The PDK used here is IHP SG13G2 with a modified .lib file: the timing, capacitance and power values were changed, while the .lef, .gds and wire RC files are unchanged. All results below are for the modified .lib, and differ from what the original PDK gives.

--- src/rtl/legv8_pkg.sv ---
// Shared definitions for the LEGv8 multicycle control path.
// Holds the FSM state encoding, opcode classes, opcode match constants/masks and the
// datapath mux/ALU control codes used by main_control_fsm and op_class_decode.
package legv8_pkg;

  // state_o exposes these encodings directly
  typedef enum logic [3:0] {
    StFetch    = 4'd0,
    StDecode   = 4'd1,
    StExecR    = 4'd2,
    StWbR      = 4'd3,
    StMemAddr  = 4'd4,
    StMemRd    = 4'd5,
    StMemWr    = 4'd6,
    StWbLd     = 4'd7,
    StBrCond   = 4'd8,
    StBrUncond = 4'd9
  } state_e;

  typedef enum logic [2:0] {
    OpR       = 3'd0,
    OpLd      = 3'd1,
    OpSt      = 3'd2,
    OpCbz     = 3'd3,
    OpB       = 3'd4,
    OpIllegal = 3'd5
  } op_class_e;

  // Full 11-bit opcodes
  localparam logic [10:0] OpcAdd  = 11'b10001011000;
  localparam logic [10:0] OpcSub  = 11'b11001011000;
  localparam logic [10:0] OpcAnd  = 11'b10001010000;
  localparam logic [10:0] OpcOrr  = 11'b10101010000;
  localparam logic [10:0] OpcLdur = 11'b11111000010;
  localparam logic [10:0] OpcStur = 11'b11111000000;

  // Short-opcode formats: match (opcode & mask) == value
  localparam logic [10:0] OpcCbz  = 11'b10110100000;
  localparam logic [10:0] MaskCbz = 11'b11111111000;
  localparam logic [10:0] OpcB    = 11'b00010100000;
  localparam logic [10:0] MaskB   = 11'b11111100000;

  localparam logic [1:0] AluOpAdd   = 2'b00;
  localparam logic [1:0] AluOpPassB = 2'b01;
  localparam logic [1:0] AluOpRType = 2'b10;

  localparam logic [1:0] SrcBReg   = 2'b00;
  localparam logic [1:0] SrcBFour  = 2'b01;
  localparam logic [1:0] SrcBDImm  = 2'b10;
  localparam logic [1:0] SrcBBrImm = 2'b11;

  localparam logic [1:0] PcSrcAlu    = 2'b00;
  localparam logic [1:0] PcSrcAluOut = 2'b01;

endpackage

--- src/rtl/op_class_decode.sv ---
// Combinational opcode classifier.
// Ports:
//   opcode   in  11  instruction[31:21]
//   op_class out  3  R / LD / ST / CBZ / B / ILLEGAL
module op_class_decode
  import legv8_pkg::*;
(
  input  logic [10:0] opcode,
  output op_class_e   op_class
);

  always_comb begin
    op_class = OpIllegal;
    if (opcode == OpcAdd || opcode == OpcSub || opcode == OpcAnd || opcode == OpcOrr) begin
      op_class = OpR;
    end else if (opcode == OpcLdur) begin
      op_class = OpLd;
    end else if (opcode == OpcStur) begin
      op_class = OpSt;
    end else if ((opcode & MaskCbz) == OpcCbz) begin
      op_class = OpCbz;
    end else if ((opcode & MaskB) == OpcB) begin
      op_class = OpB;
    end
  end

endmodule

--- src/rtl/main_control_fsm.sv ---
// Moore control FSM for the LEGv8 multicycle datapath.
// Ports:
//   clk, rst (sync, active-high)
//   opcode     in  11  instruction[31:21], sampled only in DECODE and MEM_ADDR
//   mem_ready  in   1  memory completes current access (used in FETCH/MEM_RD/MEM_WR)
//   ALUOp/ALUSrcA/ALUSrcB/PCSource and single-bit datapath strobes  out
//   illegal_op out  1  pulses in DECODE for an unrecognised opcode
//   state_o    out  4  current state encoding (reads FETCH while rst=1)
module main_control_fsm
  import legv8_pkg::*;
(
  input  logic        clk,
  input  logic        rst,
  input  logic [10:0] opcode,
  input  logic        mem_ready,
  output logic [1:0]  ALUOp,
  output logic        ALUSrcA,
  output logic [1:0]  ALUSrcB,
  output logic [1:0]  PCSource,
  output logic        PCWrite,
  output logic        PCWriteCond,
  output logic        IRWrite,
  output logic        IorD,
  output logic        MemRead,
  output logic        MemWrite,
  output logic        MemtoReg,
  output logic        RegWrite,
  output logic        Reg2Loc,
  output logic        illegal_op,
  output logic [3:0]  state_o
);

  state_e    state_q, state_d;
  op_class_e op_class;

  op_class_decode u_op_class_decode (
    .opcode   (opcode),
    .op_class (op_class)
  );

  always_ff @(posedge clk) begin
    if (rst) begin
      state_q <= StFetch;
    end else begin
      state_q <= state_d;
    end
  end

  always_comb begin
    state_d     = state_q;
    ALUOp       = AluOpAdd;
    ALUSrcA     = 1'b0;
    ALUSrcB     = SrcBReg;
    PCSource    = PcSrcAlu;
    PCWrite     = 1'b0;
    PCWriteCond = 1'b0;
    IRWrite     = 1'b0;
    IorD        = 1'b0;
    MemRead     = 1'b0;
    MemWrite    = 1'b0;
    MemtoReg    = 1'b0;
    RegWrite    = 1'b0;
    Reg2Loc     = 1'b0;
    illegal_op  = 1'b0;

    unique case (state_q)
      StFetch: begin
        MemRead = 1'b1;
        ALUSrcB = SrcBFour;
        IRWrite = mem_ready;
        PCWrite = mem_ready;
        if (mem_ready) state_d = StDecode;
      end
      StDecode: begin
        ALUSrcB = SrcBBrImm;
        Reg2Loc = (op_class == OpSt) || (op_class == OpCbz);
        unique case (op_class)
          OpR:        state_d = StExecR;
          OpLd, OpSt: state_d = StMemAddr;
          OpCbz:      state_d = StBrCond;
          OpB:        state_d = StBrUncond;
          default: begin
            illegal_op = 1'b1;
            state_d    = StFetch;
          end
        endcase
      end
      StExecR: begin
        ALUSrcA = 1'b1;
        ALUOp   = AluOpRType;
        state_d = StWbR;
      end
      StWbR: begin
        RegWrite = 1'b1;
        state_d  = StFetch;
      end
      StMemAddr: begin
        ALUSrcA = 1'b1;
        ALUSrcB = SrcBDImm;
        Reg2Loc = (op_class == OpSt);
        // Opcode changed under us since DECODE: abandon the instruction
        if (op_class == OpLd)      state_d = StMemRd;
        else if (op_class == OpSt) state_d = StMemWr;
        else                       state_d = StFetch;
      end
      StMemRd: begin
        MemRead = 1'b1;
        IorD    = 1'b1;
        if (mem_ready) state_d = StWbLd;
      end
      StMemWr: begin
        MemWrite = 1'b1;
        IorD     = 1'b1;
        Reg2Loc  = 1'b1;
        if (mem_ready) state_d = StFetch;
      end
      StWbLd: begin
        RegWrite = 1'b1;
        MemtoReg = 1'b1;
        state_d  = StFetch;
      end
      StBrCond: begin
        ALUSrcA     = 1'b1;
        ALUOp       = AluOpPassB;
        PCWriteCond = 1'b1;
        PCSource    = PcSrcAluOut;
        Reg2Loc     = 1'b1;
        state_d     = StFetch;
      end
      StBrUncond: begin
        PCWrite  = 1'b1;
        PCSource = PcSrcAluOut;
        state_d  = StFetch;
      end
      default: state_d = StFetch;
    endcase

    // Reset masks every output so nothing fires while the register is being cleared
    if (rst) begin
      ALUOp       = 2'b00;
      ALUSrcA     = 1'b0;
      ALUSrcB     = 2'b00;
      PCSource    = 2'b00;
      PCWrite     = 1'b0;
      PCWriteCond = 1'b0;
      IRWrite     = 1'b0;
      IorD        = 1'b0;
      MemRead     = 1'b0;
      MemWrite    = 1'b0;
      MemtoReg    = 1'b0;
      RegWrite    = 1'b0;
      Reg2Loc     = 1'b0;
      illegal_op  = 1'b0;
    end
  end

  assign state_o = rst ? StFetch : state_q;

endmodule
--- config.mk ---
export PLATFORM = ihp-sg13g2
export DESIGN_NAME = main_control_fsm
export DESIGN_NICKNAME = d
export VERILOG_FILES = /design/src/rtl/legv8_pkg.sv /design/src/rtl/op_class_decode.sv /design/src/rtl/main_control_fsm.sv
export SDC_FILE = /design/constraint.sdc
export NUM_CORES = 1
export LEC_CHECK = 0
export BUFFER_PORTS_ARGS = -buffer_cell sg13g2_buf_2
export CAP_MARGIN = 20
export CORE_AREA = 18 18 81 84
export CTS_BUF_LIST = sg13g2_buf_8 sg13g2_buf_16
export CTS_CLUSTER_DIAMETER = 100
export CTS_CLUSTER_SIZE = 7
export DETAILED_ROUTE_END_ITERATION = 6
export DIE_AREA = 0 0 99 102
export HOLD_SLACK_MARGIN = 0.08
export LIB_FILES = /design/modified/sg13g2_stdcell_typ_1p20V_25C.lib
export PLACE_DENSITY_LB_ADDON = 0.25
export SLEW_MARGIN = 20
export SYNTH_ARGS = -nofsm -noshare
export SYNTH_HDL_FRONTEND = slang
export SYNTH_SLANG_ARGS = --single-unit
--- constraint.sdc ---
create_clock -name clk -period 2.77 [get_ports clk]
set_input_delay 0.1385 -clock clk [delete_from_list [all_inputs] [get_ports clk]]
set_output_delay 0.1385 -clock clk [all_outputs]
set_load 0.02 [all_outputs]
--- ihp-sg13g2_excerpts/config.mk ---
# Some lines of ihp-sg13g2/config.mk
# A value set with ?= is a default, which the design's own settings replace.
export DONT_USE_CELLS += \
sg13g2_lgcp_1 \
sg13g2_sighold \
sg13g2_slgcp_1 \
sg13g2_dfrbp_2
export IO_PLACER_V ?= Metal2
export IO_PLACER_H ?= Metal3
export MIN_ROUTING_LAYER    ?= Metal2
export MAX_ROUTING_LAYER    ?= Metal5
--- ihp-sg13g2_excerpts/tech.lef ---
# Some lines of ihp-sg13g2/lef/sg13g2_tech.lef
LAYER Metal1
  TYPE ROUTING ;
  DIRECTION HORIZONTAL ;
  PITCH 0.42 ;
  WIDTH 0.16 ;
END Metal1
LAYER Metal2
  TYPE ROUTING ;
  DIRECTION VERTICAL ;
  PITCH 0.48 ;
  WIDTH 0.20 ;
END Metal2
LAYER Metal3
  TYPE ROUTING ;
  DIRECTION HORIZONTAL ;
  PITCH 0.42 ;
  WIDTH 0.20 ;
END Metal3
LAYER Metal4
  TYPE ROUTING ;
  DIRECTION VERTICAL ;
  PITCH 0.48 ;
  WIDTH 0.20 ;
END Metal4
LAYER Metal5
  TYPE ROUTING ;
  DIRECTION HORIZONTAL ;
  PITCH 0.42 ;
  WIDTH 0.20 ;
END Metal5
# Some lines of ihp-sg13g2/lef/sg13g2_stdcell.lef
SITE CoreSite
  CLASS CORE ;
  SIZE 0.48 BY 3.78 ;
END CoreSite
--- ihp-sg13g2_excerpts/setRC.tcl ---
# Some lines of ihp-sg13g2/setRC.tcl
# kohm/um and pF/um, for estimates until the routed wires are extracted.
set_layer_rc -layer Metal2 -resistance 2.53519E-03 -capacitance 1.69121E-04
set_layer_rc -layer Metal3 -resistance 1.54329E-03 -capacitance 1.82832E-04
set_layer_rc -layer Metal4 -resistance 6.31424E-04 -capacitance 1.66454E-04
set_layer_rc -layer Metal5 -resistance 6.84051E-04 -capacitance 8.57431E-05
set_wire_rc -signal -resistance 2.07259E-03 -capacitance 1.73072E-04
set_wire_rc -clock -resistance 2.48603E-03 -capacitance 1.44812E-04
--- ihp-sg13g2_excerpts/modified/cells.lib ---
/* Modified .lib (not the original IHP SG13G2 values) */
/* Excerpt of the modified library that the flow read. It holds, for a selection of cell families,
   the type with the most total area after synthesis of run 1. It also covers part of the worst
   setup path after synthesis of run 1. Delay tables are given for some arcs of that path, cut to
   the rows and columns near its slews and loads. The other tables are samples, cut to their first
   index points. Everything else is left out. */
/* /design/modified/sg13g2_stdcell_typ_1p20V_25C.lib (modified) */
library (sg13g2_stdcell_typ_1p20V_25C) {
  delay_model : table_lookup;
  capacitive_load_unit (1,pf);
  leakage_power_unit : "1pW";
  time_unit : "1ns";
  voltage_unit : "1V";
  nom_voltage : 1.2;
  power_lut_template (POWER_7x7ds1) {
    variable_1 : input_transition_time;
    variable_2 : total_output_net_capacitance;
  }
  lu_table_template (TIMING_DELAY_7x7ds1) {
    variable_1 : input_net_transition;
    variable_2 : total_output_net_capacitance;
  }
  power_lut_template (passive_POWER_7x1ds1) {
    variable_1 : input_transition_time;
  }
  cell (sg13g2_a221oi_1) {
    area : 14.5152;
    cell_leakage_power : 118.392;
    pin (Y) {
      direction : "output";
      function : "!((A1*A2)+(B1*B2)+C1)";
      max_capacitance : 0.3;
      timing () {
        related_pin : "A1";
        timing_sense : negative_unate;
        timing_type : combinational;
        cell_rise (TIMING_DELAY_7x7ds1) {
          index_1 ("0.0186, 0.0966");
          index_2 ("0.001, 0.0234");
          values ( \
            "0.0683456, 0.196704", \
            "0.0864877, 0.216192" \
          );
        }
      }
      internal_power () {
        related_pin : "C1";
        rise_power (POWER_7x7ds1) {
          index_1 ("0.0186, 0.0966");
          index_2 ("0.001, 0.0234, 0.039");
          values ( \
            "0.00250409, 0.00271404, 0.00271474", \
            "0.00240781, 0.00255346, 0.0025767" \
          );
        }
      }
    }
    pin (A1) {
      direction : "input";
      capacitance : 0.00403451;
    }
    pin (A2) {
      direction : "input";
      capacitance : 0.00408336;
    }
    pin (B1) {
      direction : "input";
      capacitance : 0.00397736;
    }
    pin (B2) {
      direction : "input";
      capacitance : 0.004108;
    }
    pin (C1) {
      direction : "input";
      capacitance : 0.00388402;
    }
  }
  cell (sg13g2_and2_1) {
    area : 9.072;
    cell_leakage_power : 107.336;
    pin (X) {
      direction : "output";
      function : "(A*B)";
      max_capacitance : 0.3;
      timing () {
        related_pin : "A";
        timing_sense : positive_unate;
        timing_type : combinational;
        cell_rise (TIMING_DELAY_7x7ds1) {
          index_1 ("0.0186, 0.0966");
          index_2 ("0.001, 0.0234");
          values ( \
            "0.0729272, 0.14859", \
            "0.108336, 0.18507" \
          );
        }
      }
    }
    pin (A) {
      direction : "input";
      capacitance : 0.00289852;
    }
    pin (B) {
      direction : "input";
      capacitance : 0.00289118;
    }
  }
  cell (sg13g2_buf_8) {
    area : 23.5872;
    cell_leakage_power : 755.032;
    pin (X) {
      direction : "output";
      function : "A";
      max_capacitance : 2.4;
      timing () {
        related_pin : "A";
        timing_sense : positive_unate;
        timing_type : combinational;
        cell_fall (TIMING_DELAY_7x7ds1) {
          index_1 ("0.0186, 0.0966");
          index_2 ("0.001, 0.1872");
          values ( \
            "0.0466502, 0.0951522", \
            "0.0741465, 0.123544" \
          );
        }
      }
    }
    pin (A) {
      direction : "input";
      capacitance : 0.0105359;
    }
  }
  cell (sg13g2_dfrbpq_1) {
    area : 48.9888;
    cell_leakage_power : 372.677;
    pin (Q) {
      direction : "output";
      function : "IQ";
      max_capacitance : 0.3;
      timing () {
        related_pin : "CLK";
        timing_sense : non_unate;
        timing_type : rising_edge;
        cell_fall (TIMING_DELAY_7x7ds1) {
          index_1 ("0.0186, 0.0966");
          index_2 ("0.001, 0.0234, 0.039");
          values ( \
            "0.154285, 0.209118, 0.243731", \
            "0.191894, 0.246853, 0.281603" \
          );
        }
      }
    }
    pin (CLK) {
      direction : "input";
      capacitance : 0.00376676;
      internal_power () {
        rise_power (passive_POWER_7x1ds1) {
          index_1 ("0.0186, 0.0966, 0.174");
          values ( \
            "0.0100526, 0.00970106, 0.00972508" \
          );
        }
      }
    }
    pin (D) {
      direction : "input";
      capacitance : 0.00193068;
    }
    pin (RESET_B) {
      direction : "input";
      capacitance : 0.00691786;
    }
    ff (IQ,IQN) {
      clear : "RESET_B'";
      clocked_on : "CLK";
      next_state : "D";
    }
  }
  cell (sg13g2_inv_1) {
    area : 5.4432;
    cell_leakage_power : 81.2741;
    pin (Y) {
      direction : "output";
      function : "!(A)";
      max_capacitance : 0.3;
      timing () {
        related_pin : "A";
        timing_sense : negative_unate;
        timing_type : combinational;
        cell_rise (TIMING_DELAY_7x7ds1) {
          index_1 ("0.0186, 0.0966");
          index_2 ("0.001, 0.0234");
          values ( \
            "0.0199478, 0.08235", \
            "0.0386384, 0.123558" \
          );
        }
      }
    }
    pin (A) {
      direction : "input";
      capacitance : 0.00410045;
    }
  }
  cell (sg13g2_nand2_1) {
    area : 7.2576;
    pin (Y) {
      direction : "output";
      function : "!(A*B)";
      max_capacitance : 0.3;
      timing () {
        related_pin : "B";
        timing_sense : negative_unate;
        timing_type : combinational;
        cell_fall (TIMING_DELAY_7x7ds1) {
          index_1 ("0.174, 0.3294");
          index_2 ("0.001, 0.0234, 0.039");
          values ( \
            "0.0850669, 0.225813, 0.303602", \
            "0.106183, 0.284724, 0.372248" \
          );
        }
      }
    }
    pin (A) {
      direction : "input";
      capacitance : 0.00308795;
    }
    pin (B) {
      direction : "input";
      capacitance : 0.00318659;
    }
  }
  cell (sg13g2_nand2b_1) {
    area : 9.072;
    cell_leakage_power : 110.611;
    pin (Y) {
      direction : "output";
      function : "!(!A_N*B)";
      max_capacitance : 0.3;
    }
    pin (A_N) {
      direction : "input";
      capacitance : 0.00239913;
    }
    pin (B) {
      direction : "input";
      capacitance : 0.00323715;
    }
  }
  cell (sg13g2_nor2_1) {
    area : 7.2576;
    cell_leakage_power : 86.2404;
    pin (Y) {
      direction : "output";
      function : "!(A+B)";
      max_capacitance : 0.3;
      internal_power () {
        related_pin : "B";
        rise_power (POWER_7x7ds1) {
          index_1 ("0.0186, 0.0966, 0.174");
          index_2 ("0.001, 0.0234, 0.039");
          values ( \
            "0.00156733, 0.00186049, 0.00186224", \
            "0.0015088, 0.00168276, 0.00170768", \
            "0.00161692, 0.00166724, 0.0016806" \
          );
        }
      }
    }
    pin (A) {
      direction : "input";
      capacitance : 0.003588;
    }
    pin (B) {
      direction : "input";
      capacitance : 0.00344449;
    }
  }
  cell (sg13g2_nor3_1) {
    area : 9.072;
    pin (Y) {
      direction : "output";
      function : "!(A+B+C)";
      max_capacitance : 0.3;
      timing () {
        related_pin : "C";
        timing_sense : negative_unate;
        timing_type : combinational;
        cell_rise (TIMING_DELAY_7x7ds1) {
          index_1 ("0.0186, 0.0966, 0.174");
          index_2 ("0.0234, 0.039");
          values ( \
            "0.176573, 0.270837", \
            "0.196871, 0.291504", \
            "0.217796, 0.312214" \
          );
        }
      }
    }
    pin (A) {
      direction : "input";
      capacitance : 0.00355296;
    }
    pin (B) {
      direction : "input";
      capacitance : 0.00356627;
    }
    pin (C) {
      direction : "input";
      capacitance : 0.00342054;
    }
  }
  cell (sg13g2_nor4_1) {
    area : 10.8864;
    pin (Y) {
      direction : "output";
      function : "!(A+B+C+D)";
      max_capacitance : 0.3;
      timing () {
        related_pin : "B";
        timing_sense : negative_unate;
        timing_type : combinational;
        cell_rise (TIMING_DELAY_7x7ds1) {
          index_1 ("0.0966, 0.174");
          index_2 ("0.001, 0.0234");
          values ( \
            "0.0938641, 0.278834", \
            "0.105429, 0.293327" \
          );
        }
      }
    }
    pin (A) {
      direction : "input";
      capacitance : 0.00352436;
    }
    pin (B) {
      direction : "input";
      capacitance : 0.00354354;
    }
    pin (C) {
      direction : "input";
      capacitance : 0.00350735;
    }
    pin (D) {
      direction : "input";
      capacitance : 0.00334246;
    }
  }
  cell (sg13g2_o21ai_1) {
    area : 9.072;
    cell_leakage_power : 143.103;
    pin (Y) {
      direction : "output";
      function : "!((A1+A2)*B1)";
      max_capacitance : 0.3;
      timing () {
        related_pin : "A1";
        timing_sense : negative_unate;
        timing_type : combinational;
        cell_rise (TIMING_DELAY_7x7ds1) {
          index_1 ("0.0186, 0.0966");
          index_2 ("0.001, 0.0234, 0.039");
          values ( \
            "0.0655047, 0.219154, 0.324364", \
            "0.0934413, 0.250911, 0.356399" \
          );
        }
      }
    }
    pin (A1) {
      direction : "input";
      capacitance : 0.00468645;
    }
    pin (A2) {
      direction : "input";
      capacitance : 0.00464343;
    }
    pin (B1) {
      direction : "input";
      capacitance : 0.00446139;
    }
  }
  cell (sg13g2_or2_2) {
    area : 10.8864;
    cell_leakage_power : 189.974;
    pin (X) {
      direction : "output";
      function : "(A+B)";
      max_capacitance : 0.6;
      timing () {
        related_pin : "B";
        timing_sense : positive_unate;
        timing_type : combinational;
        cell_fall (TIMING_DELAY_7x7ds1) {
          index_1 ("0.0186, 0.0966");
          index_2 ("0.001, 0.0468, 0.078");
          values ( \
            "0.0879548, 0.148443, 0.177341", \
            "0.11439, 0.175067, 0.204204" \
          );
        }
      }
    }
    pin (A) {
      direction : "input";
      capacitance : 0.00361045;
    }
    pin (B) {
      direction : "input";
      capacitance : 0.00335694;
    }
  }
  cell (sg13g2_tiehi) {
    area : 7.2576;
    cell_leakage_power : 90.5831;
    pin (L_HI) {
      direction : "output";
      function : "1";
    }
  }
  cell (sg13g2_xnor2_1) {
    area : 14.5152;
    cell_leakage_power : 272.674;
    pin (Y) {
      direction : "output";
      function : "!(A^B)";
      max_capacitance : 0.3;
      timing () {
        related_pin : "A";
        timing_sense : non_unate;
        timing_type : combinational;
        cell_rise (TIMING_DELAY_7x7ds1) {
          index_1 ("0.0186, 0.0966, 0.174");
          index_2 ("0.001, 0.0234, 0.039");
          values ( \
            "0.041341, 0.141675, 0.210024", \
            "0.0622727, 0.166123, 0.234748", \
            "0.0752759, 0.187239, 0.256457" \
          );
        }
      }
    }
    pin (A) {
      direction : "input";
      capacitance : 0.00832025;
    }
    pin (B) {
      direction : "input";
      capacitance : 0.0075307;
    }
  }
}
The following results are with the modified .lib, not the original.
* Word-level counts from Yosys, hierarchy flattened
Cells that the tools add are included.
** Cells by class
- Divide/modulo/power cells :: 0
- $lt $le $gt $ge :: 0
- $add $sub $neg :: 0
- Shifts and indexed selects :: 0
- Bitwise operators :: 0
- Multiply operators :: 0
- Reduce and logical (&&, ||, !) cells :: 15
- Equal/unequal tests :: 24
- Muxes and demuxes :: 42
** Operators by type and width (number)
- 11-bit == test, second input constant :: 6
- 4-bit one-hot mux with 6 select lines :: 1
- 1-bit two-way mux :: 23
- 3-bit two-way mux :: 6
- 4-bit by 3-bit == test with 1-bit output, second input constant :: 4
- 4-bit two-way mux :: 4
- 4-bit one-hot mux with 4 select lines :: 1
- 2-bit OR reduction :: 6
- 4-bit by 2-bit == test with 1-bit output, second input constant :: 2
- 4-bit == test, second input constant :: 2
- 8-bit == test, second input constant :: 1
- 3-bit by 2-bit == test with 1-bit output, second input constant :: 2
- 6-bit by 3-bit == test with 1-bit output, second input constant :: 1
- 2-bit two-way mux :: 3
- 2-bit inequality test, second input constant :: 3
- 2-bit one-hot mux with 3 select lines :: 1
- 5-bit OR reduction :: 1
- 4-bit by 1-bit == test with 1-bit output, second input constant :: 1
- 4-bit zero test :: 1
- 1-bit logical OR :: 4
- 2-bit one-hot mux with 2 select lines :: 1
- 3-bit by 1-bit == test with 1-bit output, second input constant :: 1
- 3-bit == test, second input constant :: 1
- 3-bit zero test :: 1
- 4 further kinds :: 4
** Word-level totals
- Output and inout port bits :: 21
- Memories kept :: 0
- Bits in latches :: 0
- Memory bits (writable) :: 0
- ROM bits :: 0
- Flip-flop bits (word level) :: 4
- Logic and storage cells :: 82
- Bits of input ports :: 14

* Logic depth before layout (Yosys ltp)
Gate-level depths: netlist of run 1.
- Word-level depth :: 11
- Depth in mapped cells :: 6
- Depth with buffers taken out :: 5

* Modules after synthesis
A second synthesis of run 1 with hierarchy kept.
** Unflattened totals
- Cells, all modules :: 112
- Area, all modules :: 1282.6 um2
** Modules (own cells, without submodules)
- main_control_fsm :: area an instance 1083.1 um2, instances 1, cells each 93, seq. area each 196.0 um2
- op_class_decode :: area an instance 199.5 um2, instances 1, cells each 19, seq. area each 0.0 um2

* Worst setup path after synthesis of run 1
Ideal clock, no wire load.
- Path type :: register to output
- Start point :: reg state_q[1]
- End point :: out illegal_op
- Setup slack :: 1.665 ns
- Data required time :: 2.632 ns
- Arrival :: 0.966 ns
- Buffers on the path :: 1
- Stages on the path, launching flop included :: 6
- Cells stage by stage :: dfrbpq_1 > buf_8 > or2_2 > nor3_1 > nand2_1 > nor4_1
** On the way
- Longest elaborated chain between the ends :: 3
** RTL lines
- from (decl) :: line main_control_fsm.sv:33 : state_e state_q, state_d;
- from (signal assigned) :: line main_control_fsm.sv:43 : state_q <= StFetch;
- from (signal assigned) :: line main_control_fsm.sv:45 : state_q <= state_d;
- 4-bit by 1-bit == test with 1-bit output :: line main_control_fsm.sv:66 : unique case (state_q)
- 1-bit two-way mux :: line main_control_fsm.sv:66
- 1-bit two-way mux :: line main_control_fsm.sv:139 : if (rst) begin
- to (decl) :: line main_control_fsm.sv:29 : output logic illegal_op,
No other way between the ends.

* Worst setup path in the final report of run 1
- Start point :: reg state_q[2]
- End point :: reg state_q[0]
** On the way
- Longest elaborated chain between the ends :: 3
- Elaborated cells between the ends (all ways) :: 11
- Those cells by class :: eq/ne: 8; mux: 1; reduce/logical: 2
** RTL lines (line)
- 4-bit by 3-bit == test with 1-bit output / 4-bit zero test (equally long branches) :: main_control_fsm.sv:66
- 2-bit inequality test (no source line)
- 3-bit AND reduction (no source line)
Several ways; a longest one is shown, not always the timed one.
A chain may end at the register's enable or synchronous reset.

* Use of the excerpt's cells after synthesis of run 1
** Instances and area
- dfrbpq_1 :: number 4, area of all instances 196.0 um2
- nor2_1 :: number 17, area of all instances 123.4 um2
- nor3_1 :: number 10, area of all instances 90.7 um2
- a221oi_1 :: number 5, area of all instances 72.6 um2
- and2_1 :: number 8, area of all instances 72.6 um2
- buf_8 :: number 3, area of all instances 70.8 um2
- nand2b_1 :: number 4, area of all instances 36.3 um2
- o21ai_1 :: number 4, area of all instances 36.3 um2
- nor4_1 :: number 3, area of all instances 32.7 um2
- or2_2 :: number 3, area of all instances 32.7 um2
- nand2_1 :: number 4, area of all instances 29.0 um2
- inv_1 :: number 5, area of all instances 27.2 um2
- xnor2_1 :: number 1, area of all instances 14.5 um2
- tiehi :: number 1, area of all instances 7.3 um2
- types not in the excerpt (18) :: number 35, area of all instances 402.8 um2
- total :: number 107, area of all instances 1244.7 um2

* Cell delays on the worst setup path before layout of run 1
Ideal clock, no wire load.
** Start of the path
- Path type :: register to output
- Clock arrival at the launching flip-flop :: 0.0000 ns
** Arc by arc
- dfrbpq_1 :: pins CLK -> Q, edge in and out rise -> fall, input transition 0.0000 ns, fanout 2, load capacitance 0.0127 pF, cell delay 0.1739 ns, arrival at the output 0.1739 ns
- buf_8 :: pins A -> X, edge in and out fall -> fall, input transition 0.0480 ns, fanout 10, load capacitance 0.0388 pF, cell delay 0.0669 ns, arrival at the output 0.2408 ns
- or2_2 :: pins B -> X, edge in and out fall -> fall, input transition 0.0228 ns, fanout 5, load capacitance 0.0177 pF, cell delay 0.1114 ns, arrival at the output 0.3522 ns
- nor3_1 :: pins C -> Y, edge in and out fall -> rise, input transition 0.0424 ns, fanout 3, load capacitance 0.0262 pF, cell delay 0.2000 ns, arrival at the output 0.5522 ns
- nand2_1 :: pins B -> Y, edge in and out rise -> fall, input transition 0.2473 ns, fanout 3, load capacitance 0.0103 pF, cell delay 0.1607 ns, arrival at the output 0.7129 ns
- nor4_1 :: pins B -> Y, edge in and out fall -> rise, input transition 0.1109 ns, fanout 1, load capacitance 0.0200 pF, cell delay 0.2534 ns, arrival at the output 0.9662 ns
** End of the path
- Arrival :: 0.9662 ns
- Data required time :: 2.6315 ns
- Setup slack :: 1.6653 ns

The following results are with the modified .lib, not the original.
==> metrics.yaml, run 1 <==
drv_fanout: 0
layout-drive-gt1-share_pct: 30.8
worstMarginPinSlew_ns: 0.249
cts_htree_levels: 1
dp.cells: 143
cts_buffers: 3
ys_seq_elements: 4
layout.nets: 162
post-route-util_pct: 39.2
ios: 35
fillers: 280
reg_top3: "state_q (4)"
avgViaCountPerCell: 5.71
drt_wl_total_um: 3320
ys_top_cells_by_count: "17 x nor2_1, 10 x nor3_1, 8 x and2_1"
hold_class: "in2reg"
power_w: 0.000273
ys_types: 32
netlist.area_leader.share_pct: 15.7
clockRootBuffer: "buf_8"
die_h_um: 102
dp_hpwl_um: 2860
regMostFlops: "state_q"
finalHoldWorstSlack_ns: 0.258
initialDrtViolationCount: 25
multiInputGateArea_um2: 885
fmax_mhz: 857
slew_headroom_pct: 90.1
initial_core_util_pct: 31.0
netlist_area_mm2: 0.00124
worstSetupPathType: "reg2reg"
ys_warn_count: 1
grt_max_degree: 9
vias: 834
skew_ns: 0.000735
tns_ns: 0
clock_sinks: 4
syn_to_final_growth_pct: 26.4
end_kind: "flip-flop"
finalHoldViolCount: 0
reg2reg_depth: 7
die-area_mm2: 0.0101
synth_area_leaders: "dfrbpq_1 16%, nor2_1 9.9%, nor3_1 7.3%"
wl_per_cell_um: 22.8
worstPathMaxFanout: 7
rsz0062_at_grt: "no"
grt_pass1_vias: 908
clock_latency_ns: 0.09
antenna_found_initial: 0
status: "complete, no violations"
synth_top_area_cell: "dfrbpq_1"
clk_pin_slew_ns: 0.02
wl_metal2_um: 1770
finalSetupViolCount: 0
port_buffers: 33
wl_metal3_um: 1470
power.leakage_nw: 231
finalCritPeriodShare_pct: 42.1
post-cts-setup-buffers: 0
fin_cells: 146
grt_pass1_wl_um: 5410
vdd_drop_max_mv: 0.878
tapCellCount: 0
synth.most_common_cell: "nor2_1"
largest_reg_flops: 4
cts_hold_buf: 0
finalMaxSlewViolations: 0
synthFlopType: "dfrbpq_1"
route.antenna.remaining_nets: 0
cts_tree: "done"
drc: 0
clock_path_buffers: 2
num_antenna_cells: 0
cp.arrival_ns: 1.12
critPathLaunchType: "flip-flop"
holdPathStages: 3
fin_crit_ns: 1.17
drv_cap: 0
syn-instance-count: 107
track_usage_pct: 4.87
die_w_um: 99
grt_overflow: 0
cts_resized: 0
ys_seq_area_share_pct: 15.7
route.metal4.wl_um: 83
ff_latch_area_um2: 196
fp-row-count: 17
synth.avg_cell_area_um2: 11.6
first_pass_iters: 4
powerDensity_mw_per_mm2: 173
coreArea_mm2: 0.00401
place.gp.congestion: 0.515
required_ns: 2.73
placed cells by master (no fill, tap or decap), types with 4 or more instances in the layout:
cell / synthesis / routed
buf_2: 0 / 33
nor2_1: 17 / 17
nor3_1: 10 / 10
and2_1: 8 / 8
a21oi_1: 7 / 7
buf_1: 2 / 7
inv_1: 5 / 5
a221oi_1: 5 / 5
nand2_1: 4 / 4
nand2b_1: 4 / 4
o21ai_1: 4 / 4
dfrbpq_1: 4 / 4
tiehi: 1 / 4
per-stage QoR:
step                setup slack (ns)  cell area [um^2]
global placement                1.69              1500
finish                          1.60              1570
global route                    1.50              1570
floorplan                       1.67              1270
detailed placement              1.61              1500
CTS                             1.60              1570
area by class of cell:
type / count / share of cell area (%)
Multi-Input combinational cell: 88 / 56.3
Clock buffer: 3 / 4.50
Sequential cell: 4 / 12.5
Timing Repair Buffer: 40 / 22.3
Inverter: 6 / 2.19
Tie cell: 5 / 2.31
final timing paths:
check                                 end                     from  slack, ns
setup / recovery  state_q[0]$_SDFFE_PP0P_  state_q[2]$_SDFFE_PP0P_       1.60
hold / removal    state_q[2]$_SDFFE_PP0P_                      rst       0.26
setup reg to reg  state_q[0]$_SDFFE_PP0P_  state_q[2]$_SDFFE_PP0P_       1.60
hold reg to reg   state_q[0]$_SDFFE_PP0P_  state_q[0]$_SDFFE_PP0P_       0.42
power by group:
group	internal, W	switching (W)
sequential	0.0000762	0.00000449
combinational	0.0000295	0.0000557
clock	0.0000794	0.0000274
critical path: stages, from the launching register on:
cell      delay [ns]
dfrbpq_1        0.23
buf_1           0.13
buf_1           0.12
nand2b_2        0.12
nor3_1          0.11
and4_1          0.21
a21oi_1         0.03
a221oi_1        0.09
cells by family after synthesis:
logic type,after synthesis,share of synthesized area (%)
other,2,1.17
AO/OA/AOI/OAI,18,15.9
flip-flops,4,15.7
XOR/XNOR,2,2.33
AND/OR/NAND/NOR,68,52.9
buffers and inverters,13,12.0
layer usage:
layer,track usage (%),up-vias,share of wire (%)
Metal5,0,-,0
Metal1,-,448,-
Metal4,0,0,2.5
Metal3,7.62,19,44
Metal2,12.3,367,53
Power figures use the tool's default switching activity.
==> run 2, diff against run 1 <==
clock period = 1.05 ns   (was 2.77 ns; I/O delays follow)
The following results are with the modified .lib, not the original.
==> run 2 against run 1 <==
Against the previous run:
- setup slack worse by 1.5 ns
- power rose to 2.7 times the previous value
- routed wire length up 5.8%
- critical path type is now reg2out
==> metrics.yaml, run 2 (same netlist as run 1, synthesis figures left out) <==
finalHoldViolCount: 0
layout.nets: 167
antenna_found_initial: 0
coreArea_mm2: 0.00401
dp.cells: 148
clk_pin_slew_ns: 0.01
grt_max_degree: 9
layout-drive-gt1-share_pct: 32.5
tapCellCount: 0
avgViaCountPerCell: 5.81
slowest_stage: "dfrbpq_1"
cp.arrival_ns: 0.94
mostFrequentLayoutCell: "buf_2"
reg_top3: "state_q (4)"
clockRootBuffer: "buf_8"
post-route-util_pct: 40.4
die_w_um: 99
p_clk_share_pct: 38.2
slew_headroom_pct: 90.5
grt_pass1_wl_um: 5570
finalMaxSlewViolations: 0
placed_area_mm2: 0.00154
initial_core_util_pct: 31.0
fin_cells: 151
vias: 878
pre_cts_slack_ns: 0.148
track_usage_pct: 5.09
place.gp.congestion: 0.509
sw_frac_of_total_pct: 32.4
num_antenna_cells: 0
grt_overflow: 0
required_ns: 1.00
finalHoldWorstSlack_ns: 0.181
worst_path_dominant_cell_family: "simple AND/OR/NAND/NOR gates"
critPathMostFrequentCell: "buf_2"
wl_metal3_um: 1590
die-area_mm2: 0.0101
fin_crit_ns: 0.994
layout_setup_ws_ns: 0.0556
worstMarginPinSlew_ns: 0.239
die_h_um: 102
clock_sinks: 4
route.metal4.wl_um: 109
postLayoutCellArea_mm2: 0.00162
power.share.combinational_pct: 33.1
wl_metal2_um: 1820
worstPathMaxFanout: 8
path_buf_inv: 3
skew_ns: 0.00143
syn_to_final_growth_pct: 30.2
p_int_w: 0.000497
drv_fanout: 0
path_cells: "buf_2, buf_1, nand2b_1, and2_1, nor2_1, a21oi_1, nor3_1, buf_2"
clock_latency_ns: 0.09
grt_pass1_vias: 861
dp_hpwl_um: 2960
cts_buffers: 3
critPathLaunchType: "flip-flop"
final_cell_mix: "35 x buf_2, 16 x nor2_1, 10 x nor3_1, 10 x buf_1, 8 x and2_1"
drv_cap: 0
critPathMaxStageDelay_ns: 0.18
ios: 35
route.antenna.remaining_nets: 0
worstSetupPathType: "reg2out"
port_buffers: 33
seqPwrFrac_pct: 28.7
hold_class: "in2reg"
status: "complete, no violations"
clock_path_buffers: 2
powerDensity_mw_per_mm2: 454
power_switching_w: 0.000238
regMostFlops: "state_q"
power.leakage_nw: 228
largest_reg_flops: 4
cts_htree_levels: 1
end_kind: "primary output"
wl_per_cell_um: 23.3
drc: 0
drt_wl_total_um: 3520
initialDrtViolationCount: 32
fmax_mhz: 1010
finalCritPeriodShare_pct: 94.7
finalSetupViolCount: 0
fp-row-count: 17
first_pass_iters: 4
vdd_drop_max_mv: 5.86
cts_tree: "done"
-- run 2: worst register-to-register path: stages (launching register included) --
cell,delay (ns)
dfrbpq_1,0.18
buf_2,0.10
buf_1,0.10
nand2b_1,0.13
nor2_1,0.05
a221oi_1,0.03
or2_2,0.10
a221oi_1,0.09
-- run 2: path summary, 6_finish.rpt --
path	from	end	slack [ns]	cells after the start
worst max-delay path	state_q[2]$_SDFFE_PP0P_	ALUSrcA	0.06	8
worst min-delay path	opcode[4]	state_q[2]$_SDFFE_PP0P_	0.18	4
worst max register to register	state_q[2]$_SDFFE_PP0P_	state_q[0]$_SDFFE_PP0P_	0.13	7
worst min register to register	state_q[0]$_SDFFE_PP0P_	state_q[3]$_SDFFE_PP0P_	0.40	2
-- run 2: repair_timing --
action,CTS,global route
hold buffers,0,0
setup buffers,0,0
endpoints found under the setup margin,0,2
gates resized for setup,0,3
-- run 2: per-stage QoR --
stage | power, W | TNS (ns)
2_1_floorplan | 0.000374 | 0
3_3_place_gp | 0.000447 | 0
3_5_place_dp | 0.000449 | 0
4_1_cts | 0.000731 | 0
5_1_grt | 0.000773 | -0.0159
6_report | 0.000735 | 0
-- run 2: power by group through the flow --
| stage | Clock, W | Sequential (W) | Combinational (W) |
|---|---|---|---|
| 2_1_floorplan | 0 | 0.000213 | 0.000160 |
| 3_3_place_gp | 0 | 0.000210 | 0.000237 |
| 3_5_place_dp | 0 | 0.000211 | 0.000238 |
| 4_1_cts | 0.000281 | 0.000210 | 0.000240 |
| 5_1_grt | 0.000291 | 0.000212 | 0.000270 |
| 6_report | 0.000281 | 0.000211 | 0.000243 |
-- run 2: layer usage --
| metal | global-route usage [%] | vias up | part of all wire (%) |
|---|---|---|---|
| Metal3 | 7.66 | 25 | 45 |
| Metal2 | 13.2 | 396 | 52 |
| Metal1 | - | 457 | - |
| Metal4 | 0.0470 | 0 | 3.1 |
| Metal5 | 0 | - | 0 |
-- run 2: cell type report --
cell class,instances,area (um^2)
Tie cell,5,36.3
Multi-Input combinational cell,88,893
Fill cell,276,2390
Clock buffer,3,70.8
Inverter,6,34.5
Sequential cell,4,196
Timing Repair Buffer,45,390
==> run 3, diff against run 2 <==
BUFFER_PORTS_ARGS = -buffer_cell sg13g2_buf_1   (was -buffer_cell sg13g2_buf_2)
SLEW_MARGIN = default   (was 20)
The following results are with the modified .lib, not the original.
==> run 3 against run 2 <==
Against the previous run:
- non-clock buffer count grew 1
- combinational power shrank 8.6%
- largest power group unchanged
- register-to-register slack gained 0.03 ns
- die area is the same
- flip-flop and latch count is the same
- largest cell class unchanged
- worst hold slack gained 0.033 ns
- power shrank 3.4%
- sequential power is essentially flat
- critical path type unchanged
- global-route usage shrank 0.44 points
- first-iteration DRC count grew 110%
==> metrics.yaml, run 3 (same netlist as run 1, synthesis figures left out) <==
rsz0062_at_grt: "no"
clockRootBuffer: "buf_8"
cp.arrival_ns: 0.90
hold_class: "in2reg"
layout_setup_ws_ns: 0.0995
hold_start: "opcode[8]"
worstPathMaxFanout: 8
largest_reg_flops: 4
mostFrequentLayoutCell: "buf_1"
initial_core_util_pct: 31.0
tns_ns: 0
powerDensity_mw_per_mm2: 455
drv_fanout: 0
initialDrtViolationCount: 68
place.gp.congestion: 0.521
fp-row-count: 17
hold_path_end: "state_q[3]$_SDFFE_PP0P_"
critPathMostFrequentCell: "buf_1"
slew_headroom_pct: 92.3
vias: 856
dp_hpwl_um: 2830
avgViaCountPerCell: 5.63
layout-drive-gt1-share_pct: 9.21
num_antenna_cells: 0
post-route-util_pct: 38.9
clk_pin_slew_ns: 0.01
antenna_found_initial: 0
worstSetupPathType: "reg2out"
cts_tree: "done"
reg_top3: "state_q (4)"
clock_path_buffers: 2
final_cell_mix: "44 x buf_1, 17 x nor2_1, 10 x nor3_1"
grt_overflow: 0
required_ns: 1.00
coreArea_mm2: 0.00401
port_buffers: 33
grt_max_degree: 9
regMostFlops: "state_q"
end_kind: "primary output"
finalMaxSlewViolations: 0
pre_cts_slack_ns: 0.151
holdPathStages: 4
power_w: 0.000710
grt_pass1_vias: 859
die-area_mm2: 0.0101
rr_startpoint: "state_q[2]$_SDFFE_PP0P_"
critPathLaunchType: "flip-flop"
r2r_end: "state_q[2]$_SDFFE_PP0P_"
vdd_drop_max_mv: 2.38
path_cells: "buf_1, nand2b_1, and2_1, nor2_1, a21oi_1, nor3_1, buf_1"
ios: 35
fmax_mhz: 1050
worstMarginPinSlew_ns: 0.194
syn_to_final_growth_pct: 25.4
skew_ns: 0.000941
critPathMaxStageDelay_ns: 0.18
layout.nets: 168
die_w_um: 99
clock_latency_ns: 0.09
drc: 0
drt_wl_total_um: 3260
route.antenna.remaining_nets: 0
wl_per_cell_um: 21.5
reg2reg_depth: 5
finalHoldViolCount: 0
power.leakage_nw: 229
die_h_um: 102
post-cts-setup-buffers: 0
tapCellCount: 0
finalSetupViolCount: 0
cts_htree_levels: 1
r2r_setup_slack_ns: 0.16
placed_area_mm2: 0.00149
fin_crit_ns: 0.950
first_pass_iters: 4
track_usage_pct: 4.65
clock_sinks: 4
drv_cap: 0
status: "complete, no violations"
grt_pass1_wl_um: 5220
fillers: 285
postLayoutCellArea_mm2: 0.00156
cts_buffers: 3
finalCritPeriodShare_pct: 90.5
slowest_stage: "dfrbpq_1"
run 3: cell count changes in the layout (fill, tap and decap cells not counted), sizes merged:
cell,before,now
buf,48,49
run 3: timing repair:
action                                  in CTS  in global routing
endpoints found under the setup margin       0                  1
gates resized for setup                      0                  1
hold buffers                                 0                  0
run 3: worst max-delay path, delay by kind of cell (launching register included):
kind,cells,cell delay (ns)
AND/OR/NAND/NOR,4,0.39
AO/OA/AOI/OAI,1,0.03
buffers and inverters,2,0.21
flip-flops,1,0.18
run 3: metrics by stage:
stage / hold slack [ns] / instances
final: 0.214 / 152
after global routing: 0.225 / 152
after detailed placement: 0.304 / 149
after global placement: 0.302 / 149
after floorplan: 0.148 / 110
after CTS: 0.212 / 152
run 3: per-layer routing:
metal	vias up	track usage [%]	routed length (um)
Metal5	-	0	0
Metal3	4	7.10	1450
Metal1	462	-	-
Metal4	0	0	28
Metal2	390	12.0	1780
run 3: final cells by class:
cell class              instances  area [um^2]  share of cell area (%)
clock buffers                   3         70.8                    4.53
tie cells                       5         36.3                    2.33
repair buffers                 46          337                    21.6
inverters                       6         34.5                    2.21
flip-flops and latches          4          196                    12.6
multi-input cells              88          885                    56.7
run 3: worst max-delay path by stage:
stage,start,to,cells past startpoint
after global placement,state_q[2]$_SDFFE_PP0P_,state_q[2]$_SDFFE_PP0P_,5
after floorplan,state_q[1]$_SDFFE_PP0P_,illegal_op,5
after global routing,state_q[1]$_SDFFE_PP0P_,Reg2Loc,6
after CTS,state_q[1]$_SDFFE_PP0P_,ALUSrcA,7
after detailed placement,state_q[1]$_SDFFE_PP0P_,ALUSrcA,7
final,state_q[2]$_SDFFE_PP0P_,ALUSrcA,7
run 3: power by group:
part | switching (W) | internal, W | total (W)
Combinational | 0.000150 | 0.0000728 | 0.000222
Sequential | 0.0000119 | 0.000201 | 0.000213
Clock | 0.0000654 | 0.000209 | 0.000275
Total | 0.000227 | 0.000483 | 0.000710
